File: src/rtl/mips_multicycle_ctrl.sv
// Main control FSM of the multicycle MIPS core.
// Steps each instruction through fetch, decode, execute, memory and writeback
// states from the 6-bit opcode. It drives every datapath enable and mux select,
// and produces the 2-bit ALUOp code for the ALU decoder.
// Every state that touches memory waits on mem_ready.
// Optional feature: define MC_CTRL_ADDI_J_EN to build the ADDI and J states.
// Without it, those opcodes decode as illegal.
module mips_multicycle_ctrl (
  input  logic       clk,
  input  logic       rst_n,
  input  logic [5:0] opcode,
  input  logic       mem_ready,
  output logic [1:0] alu_op,
  output logic       alu_src_a,
  output logic [1:0] alu_src_b,
  output logic [1:0] pc_src,
  output logic       iord,
  output logic       ir_write,
  output logic       pc_write,
  output logic       branch,
  output logic       mem_write,
  output logic       reg_write,
  output logic       mem_to_reg,
  output logic       reg_dst,
  output logic       illegal_op
);

  localparam logic [5:0] OP_RTYPE = 6'b000000;
  localparam logic [5:0] OP_LW    = 6'b100011;
  localparam logic [5:0] OP_SW    = 6'b101011;
  localparam logic [5:0] OP_BEQ   = 6'b000100;
`ifdef MC_CTRL_ADDI_J_EN
  localparam logic [5:0] OP_ADDI  = 6'b001000;
  localparam logic [5:0] OP_J     = 6'b000010;
`endif

  // ALUOp codes as seen by the ALU decoder; 2'b11 is never produced.
  localparam logic [1:0] ALUOP_ADD   = 2'b00;
  localparam logic [1:0] ALUOP_SUB   = 2'b01;
  localparam logic [1:0] ALUOP_FUNCT = 2'b10;

  localparam logic [1:0] SRCB_REGB  = 2'b00;
  localparam logic [1:0] SRCB_FOUR  = 2'b01;
  localparam logic [1:0] SRCB_IMM   = 2'b10;
  localparam logic [1:0] SRCB_IMMSH = 2'b11;

  localparam logic [1:0] PCSRC_ALURES = 2'b00;
  localparam logic [1:0] PCSRC_ALUOUT = 2'b01;
  localparam logic [1:0] PCSRC_JUMP   = 2'b10;

  typedef enum logic [3:0] {
    S_FETCH    = 4'd0,
    S_DECODE   = 4'd1,
    S_MEMADR   = 4'd2,
    S_MEMREAD  = 4'd3,
    S_MEMWB    = 4'd4,
    S_MEMWRITE = 4'd5,
    S_EXECUTE  = 4'd6,
    S_ALUWB    = 4'd7,
    S_BRANCH   = 4'd8
`ifdef MC_CTRL_ADDI_J_EN
    ,
    S_ADDIEX   = 4'd9,
    S_ADDIWB   = 4'd10,
    S_JUMP     = 4'd11
`endif
  } state_t;

  state_t state_q, state_d;

  // State register; a low rst_n at the edge aborts any instruction, memory waits included.
  always_ff @(posedge clk) begin
    if (!rst_n) state_q <= S_FETCH;
    else        state_q <= state_d;
  end

  // Next-state and Moore outputs; only FETCH's ir_write/pc_write follow mem_ready.
  always_comb begin
    state_d    = S_FETCH;
    alu_op     = ALUOP_ADD;
    alu_src_a  = 1'b0;
    alu_src_b  = SRCB_REGB;
    pc_src     = PCSRC_ALURES;
    iord       = 1'b0;
    ir_write   = 1'b0;
    pc_write   = 1'b0;
    branch     = 1'b0;
    mem_write  = 1'b0;
    reg_write  = 1'b0;
    mem_to_reg = 1'b0;
    reg_dst    = 1'b0;
    illegal_op = 1'b0;

    case (state_q)
      S_FETCH: begin
        // The PC+4 computation runs every cycle. PC and IR load only when the fetch completes.
        alu_src_b = SRCB_FOUR;
        ir_write  = mem_ready;
        pc_write  = mem_ready;
        state_d   = mem_ready ? S_DECODE : S_FETCH;
      end

      S_DECODE: begin
        // Precompute the branch target. The opcode is valid here because IR was loaded in FETCH.
        alu_src_b = SRCB_IMMSH;
        case (opcode)
          OP_LW, OP_SW: state_d = S_MEMADR;
          OP_RTYPE:     state_d = S_EXECUTE;
          OP_BEQ:       state_d = S_BRANCH;
`ifdef MC_CTRL_ADDI_J_EN
          OP_ADDI:      state_d = S_ADDIEX;
          OP_J:         state_d = S_JUMP;
`endif
          default: begin
            illegal_op = 1'b1;
            state_d    = S_FETCH;
          end
        endcase
      end

      S_MEMADR: begin
        alu_src_a = 1'b1;
        alu_src_b = SRCB_IMM;
        // The opcode is sampled again here. If it is no longer a memory op, abandon the instruction.
        if (opcode == OP_LW)      state_d = S_MEMREAD;
        else if (opcode == OP_SW) state_d = S_MEMWRITE;
        else                      state_d = S_FETCH;
      end

      S_MEMREAD: begin
        iord    = 1'b1;
        state_d = mem_ready ? S_MEMWB : S_MEMREAD;
      end

      S_MEMWB: begin
        mem_to_reg = 1'b1;
        reg_write  = 1'b1;
        state_d    = S_FETCH;
      end

      S_MEMWRITE: begin
        // Hold the strobe for the whole access until memory accepts it.
        iord      = 1'b1;
        mem_write = 1'b1;
        state_d   = mem_ready ? S_FETCH : S_MEMWRITE;
      end

      S_EXECUTE: begin
        alu_src_a = 1'b1;
        alu_src_b = SRCB_REGB;
        alu_op    = ALUOP_FUNCT;
        state_d   = S_ALUWB;
      end

      S_ALUWB: begin
        reg_dst   = 1'b1;
        reg_write = 1'b1;
        state_d   = S_FETCH;
      end

      S_BRANCH: begin
        // Compare the registers with SUB. The external zero flag qualifies the PC load from ALUOut.
        alu_src_a = 1'b1;
        alu_src_b = SRCB_REGB;
        alu_op    = ALUOP_SUB;
        pc_src    = PCSRC_ALUOUT;
        branch    = 1'b1;
        state_d   = S_FETCH;
      end

`ifdef MC_CTRL_ADDI_J_EN
      S_ADDIEX: begin
        alu_src_a = 1'b1;
        alu_src_b = SRCB_IMM;
        state_d   = S_ADDIWB;
      end

      S_ADDIWB: begin
        reg_write = 1'b1;
        state_d   = S_FETCH;
      end

      S_JUMP: begin
        pc_src   = PCSRC_JUMP;
        pc_write = 1'b1;
        state_d  = S_FETCH;
      end
`endif

      default: begin
        // Unused encodings drive all outputs to 0 and recover to FETCH.
        state_d = S_FETCH;
      end
    endcase
  end

endmodule
File: config.mk
export PLATFORM = asap7
export DESIGN_NAME = mips_multicycle_ctrl
export DESIGN_NICKNAME = d
export VERILOG_FILES = /design/src/rtl/mips_multicycle_ctrl.sv
export SDC_FILE = /design/constraint.sdc
export NUM_CORES = 1
export LEC_CHECK = 0
export ABC_CLOCK_PERIOD_IN_PS = 520
export BUFFER_PORTS_ARGS = -buffer_cell BUFx2_ASAP7_75t_R
export CAP_MARGIN = 40
export CORE_AREA = 0.8 0.8 4.9 5.1
export CORNER = WC
export CTS_CLUSTER_SIZE = 24
export DETAILED_ROUTE_END_ITERATION = 8
export DIE_AREA = 0 0 5.7 5.9
export GPL_ROUTABILITY_DRIVEN = 0
export PLACE_DENSITY = 0.87
export SYNTH_ARGS = -nofsm -noshare
export SYNTH_HDL_FRONTEND = slang
export SYNTH_SLANG_ARGS = --single-unit
File: constraint.sdc
# times in ps, capacitances in fF
create_clock -name clk -period 520 [get_ports clk]
set_input_delay 52 -clock clk [delete_from_list [all_inputs] [get_ports clk]]
set_output_delay 52 -clock clk [all_outputs]
set_load 3 [all_outputs]
; After elaboration in Yosys (flattened, before gate mapping)
; Index checks and enable logic that the tools add are counted.
[word_totals]
wordCells = 39
in_bits = 9
regBits = 4
out_inout_bits = 16
[classes]
muxes = 20
n_eq_ne = 11
reduce_logical = 7
[op_table]
columns = cell, n
row1 = case mux 4 bit (6 select lines), 1
row2 = equality test 4 x 3 -> 1 bit (second input constant), 4
row3 = equality test 6 bit (second input constant), 2
row4 = 2-to-1 mux 1 bit, 12
row5 = 2-to-1 mux 3 bit, 4
row6 = case mux 4 bit (3 select lines), 1
row7 = equality test 4 x 2 -> 1 bit (second input constant), 2
row8 = equality test 6 x 3 -> 1 bit (second input constant), 1
row9 = zero test 6 bit, 1
row10 = case mux 2 bit (3 select lines), 1
row11 = OR reduction 2 bit, 3
row12 = equality test 4 x 1 -> 1 bit (second input constant), 1
row13 = equality test 4 bit (second input constant), 1
row14 = zero test 4 bit, 1
row15 = case mux 2 bit (2 select lines), 1
row16 = OR reduction 4 bit, 1
row17 = OR reduction 3 bit, 1

; Logic depth before layout (Yosys ltp)
; Gate-level depths: netlist of run 1.
[logic_depth]
ltp_word = 4
depth_mapped = 6
mapped_depth_nobuf = 4

; Worst setup path before layout of run 1
; No wires, ideal clock.
[synth_timing]
path_kind = register to register
from = reg state_q[0]
to = reg state_q[2]
arrival_time_ps = 289.4
path_stages_with_launch = 7
n_path_buf = 2
path_slack_ps = 201.9
period_less_slack_ps = 318.1
t_required_ps = 491.2
setup_time_ps = 28.8
cell_sequence = DFFHQNx1 > BUFx12f > INVx5 > AND4x1 > BUFx6f > AO32x1 > OA31x2
[synth_between]
elab_chain_cells = 2
elab_cells_between_ends = 7
classes_between = eq/ne (5) / mux (1) / reduce/logical (1)
[synth_lines]
columns = element, line_no
row1 = "start, declared", 69  ; state_t state_q, state_d;
row2 = "start signal, assigned", 74  ; else state_q <= state_d;
row3 = "equality test 4 x 3 -> 1 bit, or another cell as far along", 94  ; case (state_q)
row4 = case mux 4 bit (6 select lines) (*), 94
; Mark *: on every way between the ends. The rest lies on a longest branch, timed or not.
; A chain may end at the register's enable or synchronous reset.

; Final worst setup path of run 1
[layout_timing]
from = reg state_q[0]
to = out alu_src_b[1]
[layout_between]
elab_chain_cells = 2
elab_cells_between_ends = 4
classes_between = eq/ne (2) / mux (1) / reduce/logical (1)
[layout_lines]
columns = element, line_no
row1 = "equality test 4 x 2 -> 1 bit, or another cell as far along", 94
row2 = case mux 2 bit (3 select lines) (*), 94
row3 = "end, declared", 15  ; output logic [1:0] alu_src_b,
; Marked as above.

==> results of run 1 <==
[cell usage after synthesis, drive strengths merged (2+ instances only)]
cell type   n  area [um2]
OA21        3      0.3062
AND3       11       1.006
INV         9      0.4957
DFFHQN      4       1.166
OA31        3      0.6561
NOR2        2      0.1750
AND4        6      0.6561
AND5        2      0.4082
BUF         9      0.9769
OR4         2      0.2187
AND2        5      0.4374
[worst max-delay path by stage]
stage / endpoint / cells after the start
global placement: alu_src_b[1] / 4
CTS: alu_src_b[1] / 4
detailed placement: alu_src_b[1] / 4
global route: alu_src_b[1] / 4
finish: alu_src_b[1] / 4
floorplan: state_q[2] / 6
[routing by layer]
| layer | up-vias | GRT usage | wire length [um] |
|---|---|---|---|
| M7 | - | 0 | 0 |
| M6 | 0 | 0 | 0 |
| M3 | 40 | 0.1134 | 65 |
| M2 | 298 | 0.09914 | 47 |
| M4 | 16 | 0.009852 | 10 |
| M1 | 252 | - | - |
| M5 | 0 | 0.03154 | 8 |
[kinds of logic (layout without fill, tap and decap cells)]
| logic type | Yosys count | in the layout | share of synthesized area |
|---|---|---|---|
| simple gates | 30 | 30 | 0.4170 |
| flops | 4 | 4 | 0.1581 |
| other cells | 1 | 1 | 0.005929 |
| compound gates | 9 | 9 | 0.1739 |
| buf+inv | 18 | 35 | 0.1996 |
| xor+xnor | 2 | 2 | 0.04545 |
[final cells by class]
class	count	share of cell area
tap	30	0.09539
sequential	4	0.1272
clock buffer	3	0.02385
inverter	9	0.05405
tie	1	0.004769
multi-input combinational	41	0.5119
timing repair buffer	23	0.1828
[through the flow]
stage	power, mW	hold WS (ps)	utilization	cells
after floorplan	0.01177	55.29	-	64
after global placement	0.01284	85.11	0.5458	108
after detailed placement	0.01288	84.80	0.5458	108
after CTS	0.01995	30.59	0.5591	111
after global routing	0.02058	30.90	0.5591	111
final	0.01988	30.61	0.5591	111
[power by group through the flow]
stage	Sequential, mW	Clock, mW	Combinational, mW
finish	0.00787	0.00717	0.00485
global route	0.00789	0.00761	0.00508
CTS	0.00786	0.00722	0.00486
detailed placement	0.00802	0	0.00486
global placement	0.00801	0	0.00483
floorplan	0.00766	0	0.00411
==> metrics.yaml, run 1 <==
clock_tree:
  clock_latency_ps: 50
  hold_buffers: 0
  cts_tree: "done"
  cts_resized: 0
  cts_num_sinks: 4
  numCtsBuffers: 3
  path_clk_slew_ps: 14
  cts_setup_buffers: 0
  cts_htree_levels: 1
  cts_buffer_depth: 2
  root_buffer: "BUFx2"
floorplan:
  start_util: 0.4498
  rows: 15
  coreArea_um2: 16.40
  die_w_um: 5.700
  chipHeight_um: 5.900
  die_area_um2: 33.63
  num_io_pins: 25
power:
  pwr-share-clk: 0.360
  netSwitchingPower_mw: 0.005439
  p_seq_frac: 0.396
  sw_frac_of_total: 0.2736
  cellLeakagePower_nw: 133.0
  powerDensity_nw_per_um2: 2168
  internal_power_mw: 0.01431
  ir_drop_uv: 695.1
  power_frac_comb: 0.244
min_path:
  min_path_type: "input port to flip-flop"
  hold_end: "state_q[3]"
  hp-start: "opcode[2]"
  hold_depth: 2
finish:
  syn_to_final_growth_pct: 24.32
  register_area_um2: 1.166
  layout-drive-gt1-share: 0.6296
  fillers: 103
  final_area_um2: 9.171
  regMostFlops: "state_q"
  mostFrequentLayoutCells: "26 x BUFx2, 8 x AND3x1, 6 x INVx1"
  multi_input_area_um2: 4.695
  antennaDiodeCount: 0
  largestRegisters: "state_q (4)"
  largest_reg_flops: 4
  nets: 92
  layout_commonest_cell: "BUFx2"
critical_path:
  r2r-end: "state_q[3]"
  r2r_setup_slack_ps: 184
  cp.arrival_ps: 345
  critPathBufInv: 2
  startpoint_type: "flip-flop"
  worstSetupEndpointType: "primary output"
  critPathTopFamily: "flip-flops"
  slowest_stage: "DFFHQNx1"
  slowest_delay_ps: 133
  rr_startpoint: "state_q[0]"
  crit_chain: "INVx5, AND4x2, OR2x2, BUFx2"
  worstPathRequired_ps: 468
  crit_type: "flip-flop to primary output"
  worst-path-max-fanout: 10
  crit_start: "state_q[0]"
  rr_worst_depth: 4
routing:
  avgViaCountPerCell: 5.459
  drt-pass1-iter-count: 2
  finalWirelength_um: 132
  postRouteAntennaNets: 0
  wl_per_cell_um: 1.189
  drtIter0Drc: 17
  num_vias: 606
  post-route-drc-count: 0
yosys:
  synthCells: 64
  synth_area_um2: 7.377
  async_reset_ff_frac: 0
  synth_nets: 73
  synthFlopType: "DFFHQNx1"
  synth_seq_cells: 4
  ys_seq_area_frac: 0.1581
  ys_types: 30
  avgSynthCellArea_um2: 0.1153
  ys_warn_count: 1
sta:
  min_period_over_period: 0.7640
  slew_headroom: 0.5035
  final.min_clock_period_ps: 397.3
  grt_setup_unrepaired: "no"
  worstMarginPinSlew_ps: 158.9
  fin_ws_ps: 122.7
  tns_ps: 0
  setup_viol: 0
  fmax_ghz: 2.517
  slew_viol_final: 0
  hold_violations: 0
  finalClockSkew_ps: 1.930
global_route:
  grt_pass1_wl_um: 229
  overflow: 0
  grtUsageTotal: 0.05226
  grt_pass1_vias: 613
  grt_max_degree: 12
placed_design:
  place_ws_ps: 177.9
  dpl.hpwl_um: 111.5
  port_buffers: 23
  dpl_cell_area_um2: 8.952
run_status:
  status: "completed"
job:
  maxCapViolCount: 0
Note: power is estimated with default switching activity, not from simulation.
==> run 2, diff against run 1 <==
- ABC_CLOCK_PERIOD_IN_PS: 520 -> 417
- clock period: 520 -> 417 ps (I/O delays scaled with it)
==> metrics.yaml, run 2 (synthesis results as in run 1) <==
run_status:
  status: "completed"  # unchanged
routing:
  drt-pass1-iter-count: 2  # unchanged
  finalWirelength_um: 130  # was 132 um
  avgViaCountPerCell: 5.505  # was 5.459
  wl_m2_um: 48  # was 47 um
  num_vias: 611  # was 606
  post-route-drc-count: 0  # unchanged
  wl_per_cell_um: 1.171  # was 1.189 um
  postRouteAntennaNets: 0  # unchanged
  wl_m3_um: 62  # was 65 um
  wl_m4_um: 9  # was 10 um
  drtIter0Drc: 3  # was 17
  top_layer: "M5"  # unchanged
sta:
  fmax_ghz: 2.565
  slew_viol_final: 0  # unchanged
  slew_headroom: 0.5061  # was 0.5035
  finalClockSkew_ps: 2.073  # was 1.930 ps
  min_period_over_period: 0.9349
  setup_viol: 0  # unchanged
  worstMarginPinSlew_ps: 158.0  # was 158.9 ps
  tns_ps: 0  # unchanged
  final.min_clock_period_ps: 389.8
  hold_violations: 0  # unchanged
  grt_setup_unrepaired: "no"  # unchanged
floorplan:
  rows: 15  # unchanged
  chipHeight_um: 5.900  # unchanged
  die_w_um: 5.700  # unchanged
  num_io_pins: 25  # unchanged
  die_area_um2: 33.63  # unchanged
  start_util: 0.4498  # unchanged
  coreArea_um2: 16.40  # unchanged
finish:
  layout_commonest_cell: "BUFx2"  # unchanged
  multi_input_area_um2: 4.695  # unchanged
  regMostFlops: "state_q"  # unchanged
  mostFrequentLayoutCells: "26 x BUFx2, 8 x AND3x1, 6 x INVx1"  # unchanged
  largestRegisters: "state_q (4)"  # unchanged
  layout-drive-gt1-share: 0.6296  # unchanged
  syn_to_final_growth_pct: 24.32  # unchanged
  fillers: 94  # was 103
  register_area_um2: 1.166  # unchanged
  nets: 92  # unchanged
  antennaDiodeCount: 0  # unchanged
  largest_reg_flops: 4  # unchanged
critical_path:
  worst-path-max-fanout: 10  # unchanged
  worstSetupEndpointType: "primary output"  # unchanged
  worstPathRequired_ps: 375  # was 468 ps
  startpoint_type: "flip-flop"  # unchanged
  cp.arrival_ps: 348  # was 345 ps
  crit_type: "flip-flop to primary output"  # unchanged
global_route:
  grtUsageTotal: 0.05008  # was 0.05226
  overflow: 0  # unchanged
  grt_pass1_vias: 581  # was 613
  grt_pass1_wl_um: 218  # was 229 um
  grt_max_degree: 12  # unchanged
power:
  ir_drop_uv: 901.6  # was 695.1 uV
  power_frac_comb: 0.242  # was 0.244
  internal_power_mw: 0.01784  # was 0.01431 mW
  netSwitchingPower_mw: 0.007066  # was 0.005439 mW
  powerDensity_nw_per_um2: 2730  # was 2168 nW/um2
  p_seq_frac: 0.391  # was 0.396
  pwr-share-clk: 0.367  # was 0.360
  total_power_mw: 0.02504  # was 0.01988 mW
  sw_frac_of_total: 0.2822  # was 0.2736
  cellLeakagePower_nw: 133.0  # unchanged
clock_tree:
  cts_tree: "done"  # unchanged
  cts_htree_levels: 1  # unchanged
  cts_buffer_depth: 2  # unchanged
  numCtsBuffers: 3  # unchanged
  cts_resized: 0  # unchanged
  clock_latency_ps: 50  # about the same
  root_buffer: "BUFx2"  # unchanged
  path_clk_slew_ps: 14  # about the same
  cts_num_sinks: 4  # unchanged
  cts_setup_buffers: 0  # unchanged
  hold_buffers: 0  # unchanged
min_path:
  min_path_type: "input port to flip-flop"  # unchanged
placed_design:
  dpl.hpwl_um: 109.6  # was 111.5 um
  port_buffers: 23  # unchanged
job:
  maxCapViolCount: 0  # unchanged
-- run 2: routing by layer --
layer	up-vias	GRT usage
M7	-	0
M6	0	0
M5	0	0.04074
M4	16	0.009852
M3	40	0.09467
M2	302	0.1013
M1	253	-
-- run 2: area by class of cell --
type / count / area share
multi-input combinational: 41 / 0.5119
timing repair buffer: 23 / 0.1828
sequential: 4 / 0.1272
tap: 30 / 0.09539
inverter: 9 / 0.05405
clock buffer: 3 / 0.02385
tie: 1 / 0.004769
-- run 2: path summary, 6_finish.rpt --
kind              cells after the start  startpoint  slack [ps]           end
setup / recovery                      4  state_q[0]          27  alu_src_b[1]
hold reg to reg                       2  state_q[3]         168    state_q[3]
setup reg to reg                      4  state_q[0]          82    state_q[3]
hold / removal                        2   opcode[2]          20    state_q[3]
-- run 2: metrics by stage --
stage,setup WS [ps],area (um2),cells,hold slack [ps],util
after floorplan,98.86,7.377,64,44.99,-
after global placement,77.52,8.952,108,74.27,0.5458
after detailed placement,75.38,8.952,108,74.78,0.5458
after CTS,25.97,9.171,111,19.99,0.5591
after global routing,14.13,9.171,111,19.92,0.5591
final,27.17,9.171,111,20.04,0.5591
-- run 2: worst max-delay path, cell delays in order (launching register included) --
cell	delay [ps]
DFFHQNx1	133
INVx5	29
AND4x2	65
OR2x2	36
BUFx2	33
-- run 2: power by group through the flow --
| stage | logic, mW | registers (mW) | clock network [mW] |
|---|---|---|---|
| after detailed placement | 0.00608 | 0.0100 | 0 |
| final | 0.00606 | 0.00979 | 0.00919 |
| after floorplan | 0.00509 | 0.00955 | 0 |
| after global routing | 0.00637 | 0.00983 | 0.00969 |
| after global placement | 0.00602 | 0.0100 | 0 |
| after CTS | 0.00609 | 0.00980 | 0.00926 |
==> run 3, diff against run 2 <==
- ABC_CLOCK_PERIOD_IN_PS: 417 -> 500
- CORE_AREA: 0.8 0.8 4.9 5.1 -> default
- CORE_MARGIN: default -> 0.75
- CORE_UTILIZATION: default -> 45
- DIE_AREA: 0 0 5.7 5.9 -> default
- GPL_TIMING_DRIVEN: default -> 0
- clock period: 417 -> 500 ps (I/O delays scaled with it)
==> metrics.yaml, run 3 (synthesis results as in run 1) <==
power:
  total_power_mw: 0.02142  # was 0.02504 mW
  netSwitchingPower_mw: 0.005748  # was 0.007066 mW
  ir_drop_uv: 903.9  # was 901.6 uV
  sw_frac_of_total: 0.2684  # was 0.2822
  power_frac_comb: 0.293  # was 0.242
  p_seq_frac: 0.364  # was 0.391
  cellLeakagePower_nw: 160.8  # was 133.0 nW
  pwr-share-clk: 0.343  # was 0.367
  internal_power_mw: 0.01551  # was 0.01784 mW
  powerDensity_nw_per_um2: 2123  # was 2730 nW/um2
clock_tree:
  numCtsBuffers: 3  # unchanged
  cts_buffer_depth: 2  # unchanged
  hold_buffers: 0  # unchanged
  cts_num_sinks: 4  # unchanged
  cts_resized: 0  # unchanged
  path_clk_slew_ps: 14  # about the same
  root_buffer: "BUFx2"  # unchanged
  cts_htree_levels: 1  # unchanged
  clock_latency_ps: 49  # was 50 ps
  cts_setup_buffers: 0  # unchanged
  cts_tree: "done"  # unchanged
placed_design:
  port_buffers: 23  # unchanged
  dpl.hpwl_um: 115.3  # was 109.6 um
routing:
  avgViaCountPerCell: 5.415  # was 5.505
  drtIter0Drc: 7  # was 3
  wl_per_cell_um: 1.161  # was 1.171 um
  postRouteAntennaNets: 0  # unchanged
  wl_m2_um: 49  # was 48 um
  wl_m4_um: 12  # was 9 um
  post-route-drc-count: 0  # unchanged
  num_vias: 639  # was 611
  drt-pass1-iter-count: 2  # unchanged
  finalWirelength_um: 137  # was 130 um
  wl_m3_um: 66  # was 62 um
critical_path:
  worst-path-max-fanout: 10  # unchanged
  crit_top_cell: "BUFx2"
  rr_startpoint: "state_q[0]"  # unchanged
  crit_chain: "BUFx2, INVx1, AND4x2, BUFx2, BUFx2"  # was INVx5, AND4x2, OR2x2, BUFx2
  rr_worst_depth: 6  # was 4
  crit_start: "state_q[3]"  # was state_q[0]
  crit_type: "flip-flop to primary output"  # unchanged
  worstSetupEndpointType: "primary output"  # unchanged
  cp.depth: 5  # was 4
  critPathTopFamily: "buffers and inverters"  # was flip-flops
  worstPathRequired_ps: 450  # was 375 ps
  critPathBufInv: 4  # was 2
  slowest_delay_ps: 78  # was 133 ps
  slowest_stage: "DFFHQNx1"  # unchanged
  cp.arrival_ps: 330  # was 348 ps
  startpoint_type: "flip-flop"  # unchanged
floorplan:
  die_w_um: 5.548  # was 5.700 um
  rows: 14  # was 15
  die_area_um2: 30.78  # was 33.63 um2
  coreArea_um2: 15.10  # was 16.40 um2
  chipHeight_um: 5.548  # was 5.900 um
  num_io_pins: 25  # unchanged
  start_util: 0.4884  # was 0.4498
sta:
  slew_viol_final: 0  # unchanged
  finalClockSkew_ps: 1.822  # was 2.073 ps
  final.min_clock_period_ps: 379.8
  hold_violations: 0  # unchanged
  slew_headroom: 0.8322  # was 0.5061
  setup_viol: 0  # unchanged
  tns_ps: 0  # unchanged
  worstMarginPinSlew_ps: 53.68  # was 158.0 ps
  min_period_over_period: 0.7597
  fmax_ghz: 2.633
  grt_setup_unrepaired: "no"  # unchanged
finish:
  mostFrequentLayoutCells: "31 x BUFx2, 8 x AND3x1, 6 x INVx1"  # was 26 x BUFx2, 8 x AND3x1, 6 x INVx1
  syn_to_final_growth_pct: 36.77  # was 24.32%
  nets: 101  # was 92
  antennaDiodeCount: 0  # unchanged
  largest_reg_flops: 4  # unchanged
  layout_commonest_cell: "BUFx2"  # unchanged
  layout-drive-gt1-share: 0.6667  # was 0.6296
  largestRegisters: "state_q (4)"  # unchanged
  regMostFlops: "state_q"  # unchanged
global_route:
  grt_pass1_wl_um: 216  # was 218 um
  grtUsageTotal: 0.05657  # was 0.05008
  overflow: 0  # unchanged
  grt_max_degree: 11  # was 12
  grt_pass1_vias: 613  # was 581
min_path:
  hp-start: "opcode[2]"  # unchanged
  min_path_type: "input port to flip-flop"  # unchanged
  hold_depth: 2  # unchanged
job:
  maxCapViolCount: 0  # unchanged
run_status:
  status: "completed"  # unchanged
==> run 3: stage by stage <==
stage | utilization | setup slack, ps | cells | cell area (um2) | hold WS, ps
2_1_floorplan | - | 181.9 | 64 | 7.377 | 53.29
3_3_place_gp | 0.6535 | 174.6 | 115 | 9.871 | 81.95
3_5_place_dp | 0.6535 | 171.5 | 115 | 9.871 | 82.37
4_1_cts | 0.6680 | 117.4 | 118 | 10.09 | 29.61
5_1_grt | 0.6680 | 109.0 | 118 | 10.09 | 29.66
6_report | 0.6680 | 120.2 | 118 | 10.09 | 29.15
==> run 3: final cells by class <==
class,count,area (um2)
plain buffers,9,0.9769
flip-flops and latches,4,1.166
fillers,103,5.016
repair buffers,23,1.677
inverters,9,0.4957
tie cells,1,0.04374
well taps,28,0.8165
multi-input cells,41,4.695
clock buffers,3,0.2187
==> run 3: power groups by stage <==
stage / logic (mW) / clock network [mW] / registers [mW]
2_1_floorplan: 0.00427 / 0 / 0.00796
3_3_place_gp: 0.00619 / 0 / 0.00797
3_5_place_dp: 0.00627 / 0 / 0.00797
4_1_cts: 0.00629 / 0.00733 / 0.00780
5_1_grt: 0.00660 / 0.00765 / 0.00780
6_report: 0.00627 / 0.00735 / 0.00780
==> run 3: worst paths after layout <==
check               end  slack, ps
max           pc_src[0]        120
min          state_q[3]         29
max reg2reg  state_q[2]        183
min reg2reg  state_q[3]        163
==> run 3: routing by layer <==
| layer | part of all wire | global-route usage |
|---|---|---|
| M4 | 0.088 | 0.02226 |
| M7 | 0 | 0 |
| M2 | 0.36 | 0.1037 |
| M5 | 0.066 | 0.02941 |
| M3 | 0.48 | 0.1207 |
| M6 | 0 | 0 |
==> run 3: worst reg2reg max path: cells and delay by family, from the launching register on <==
family                 cells  stage delay [ps]
AOI/OAI and AO/OA          2               78
and+or+nand+nor            1               50
DFF                        1               88
buffers and inverters      3               84
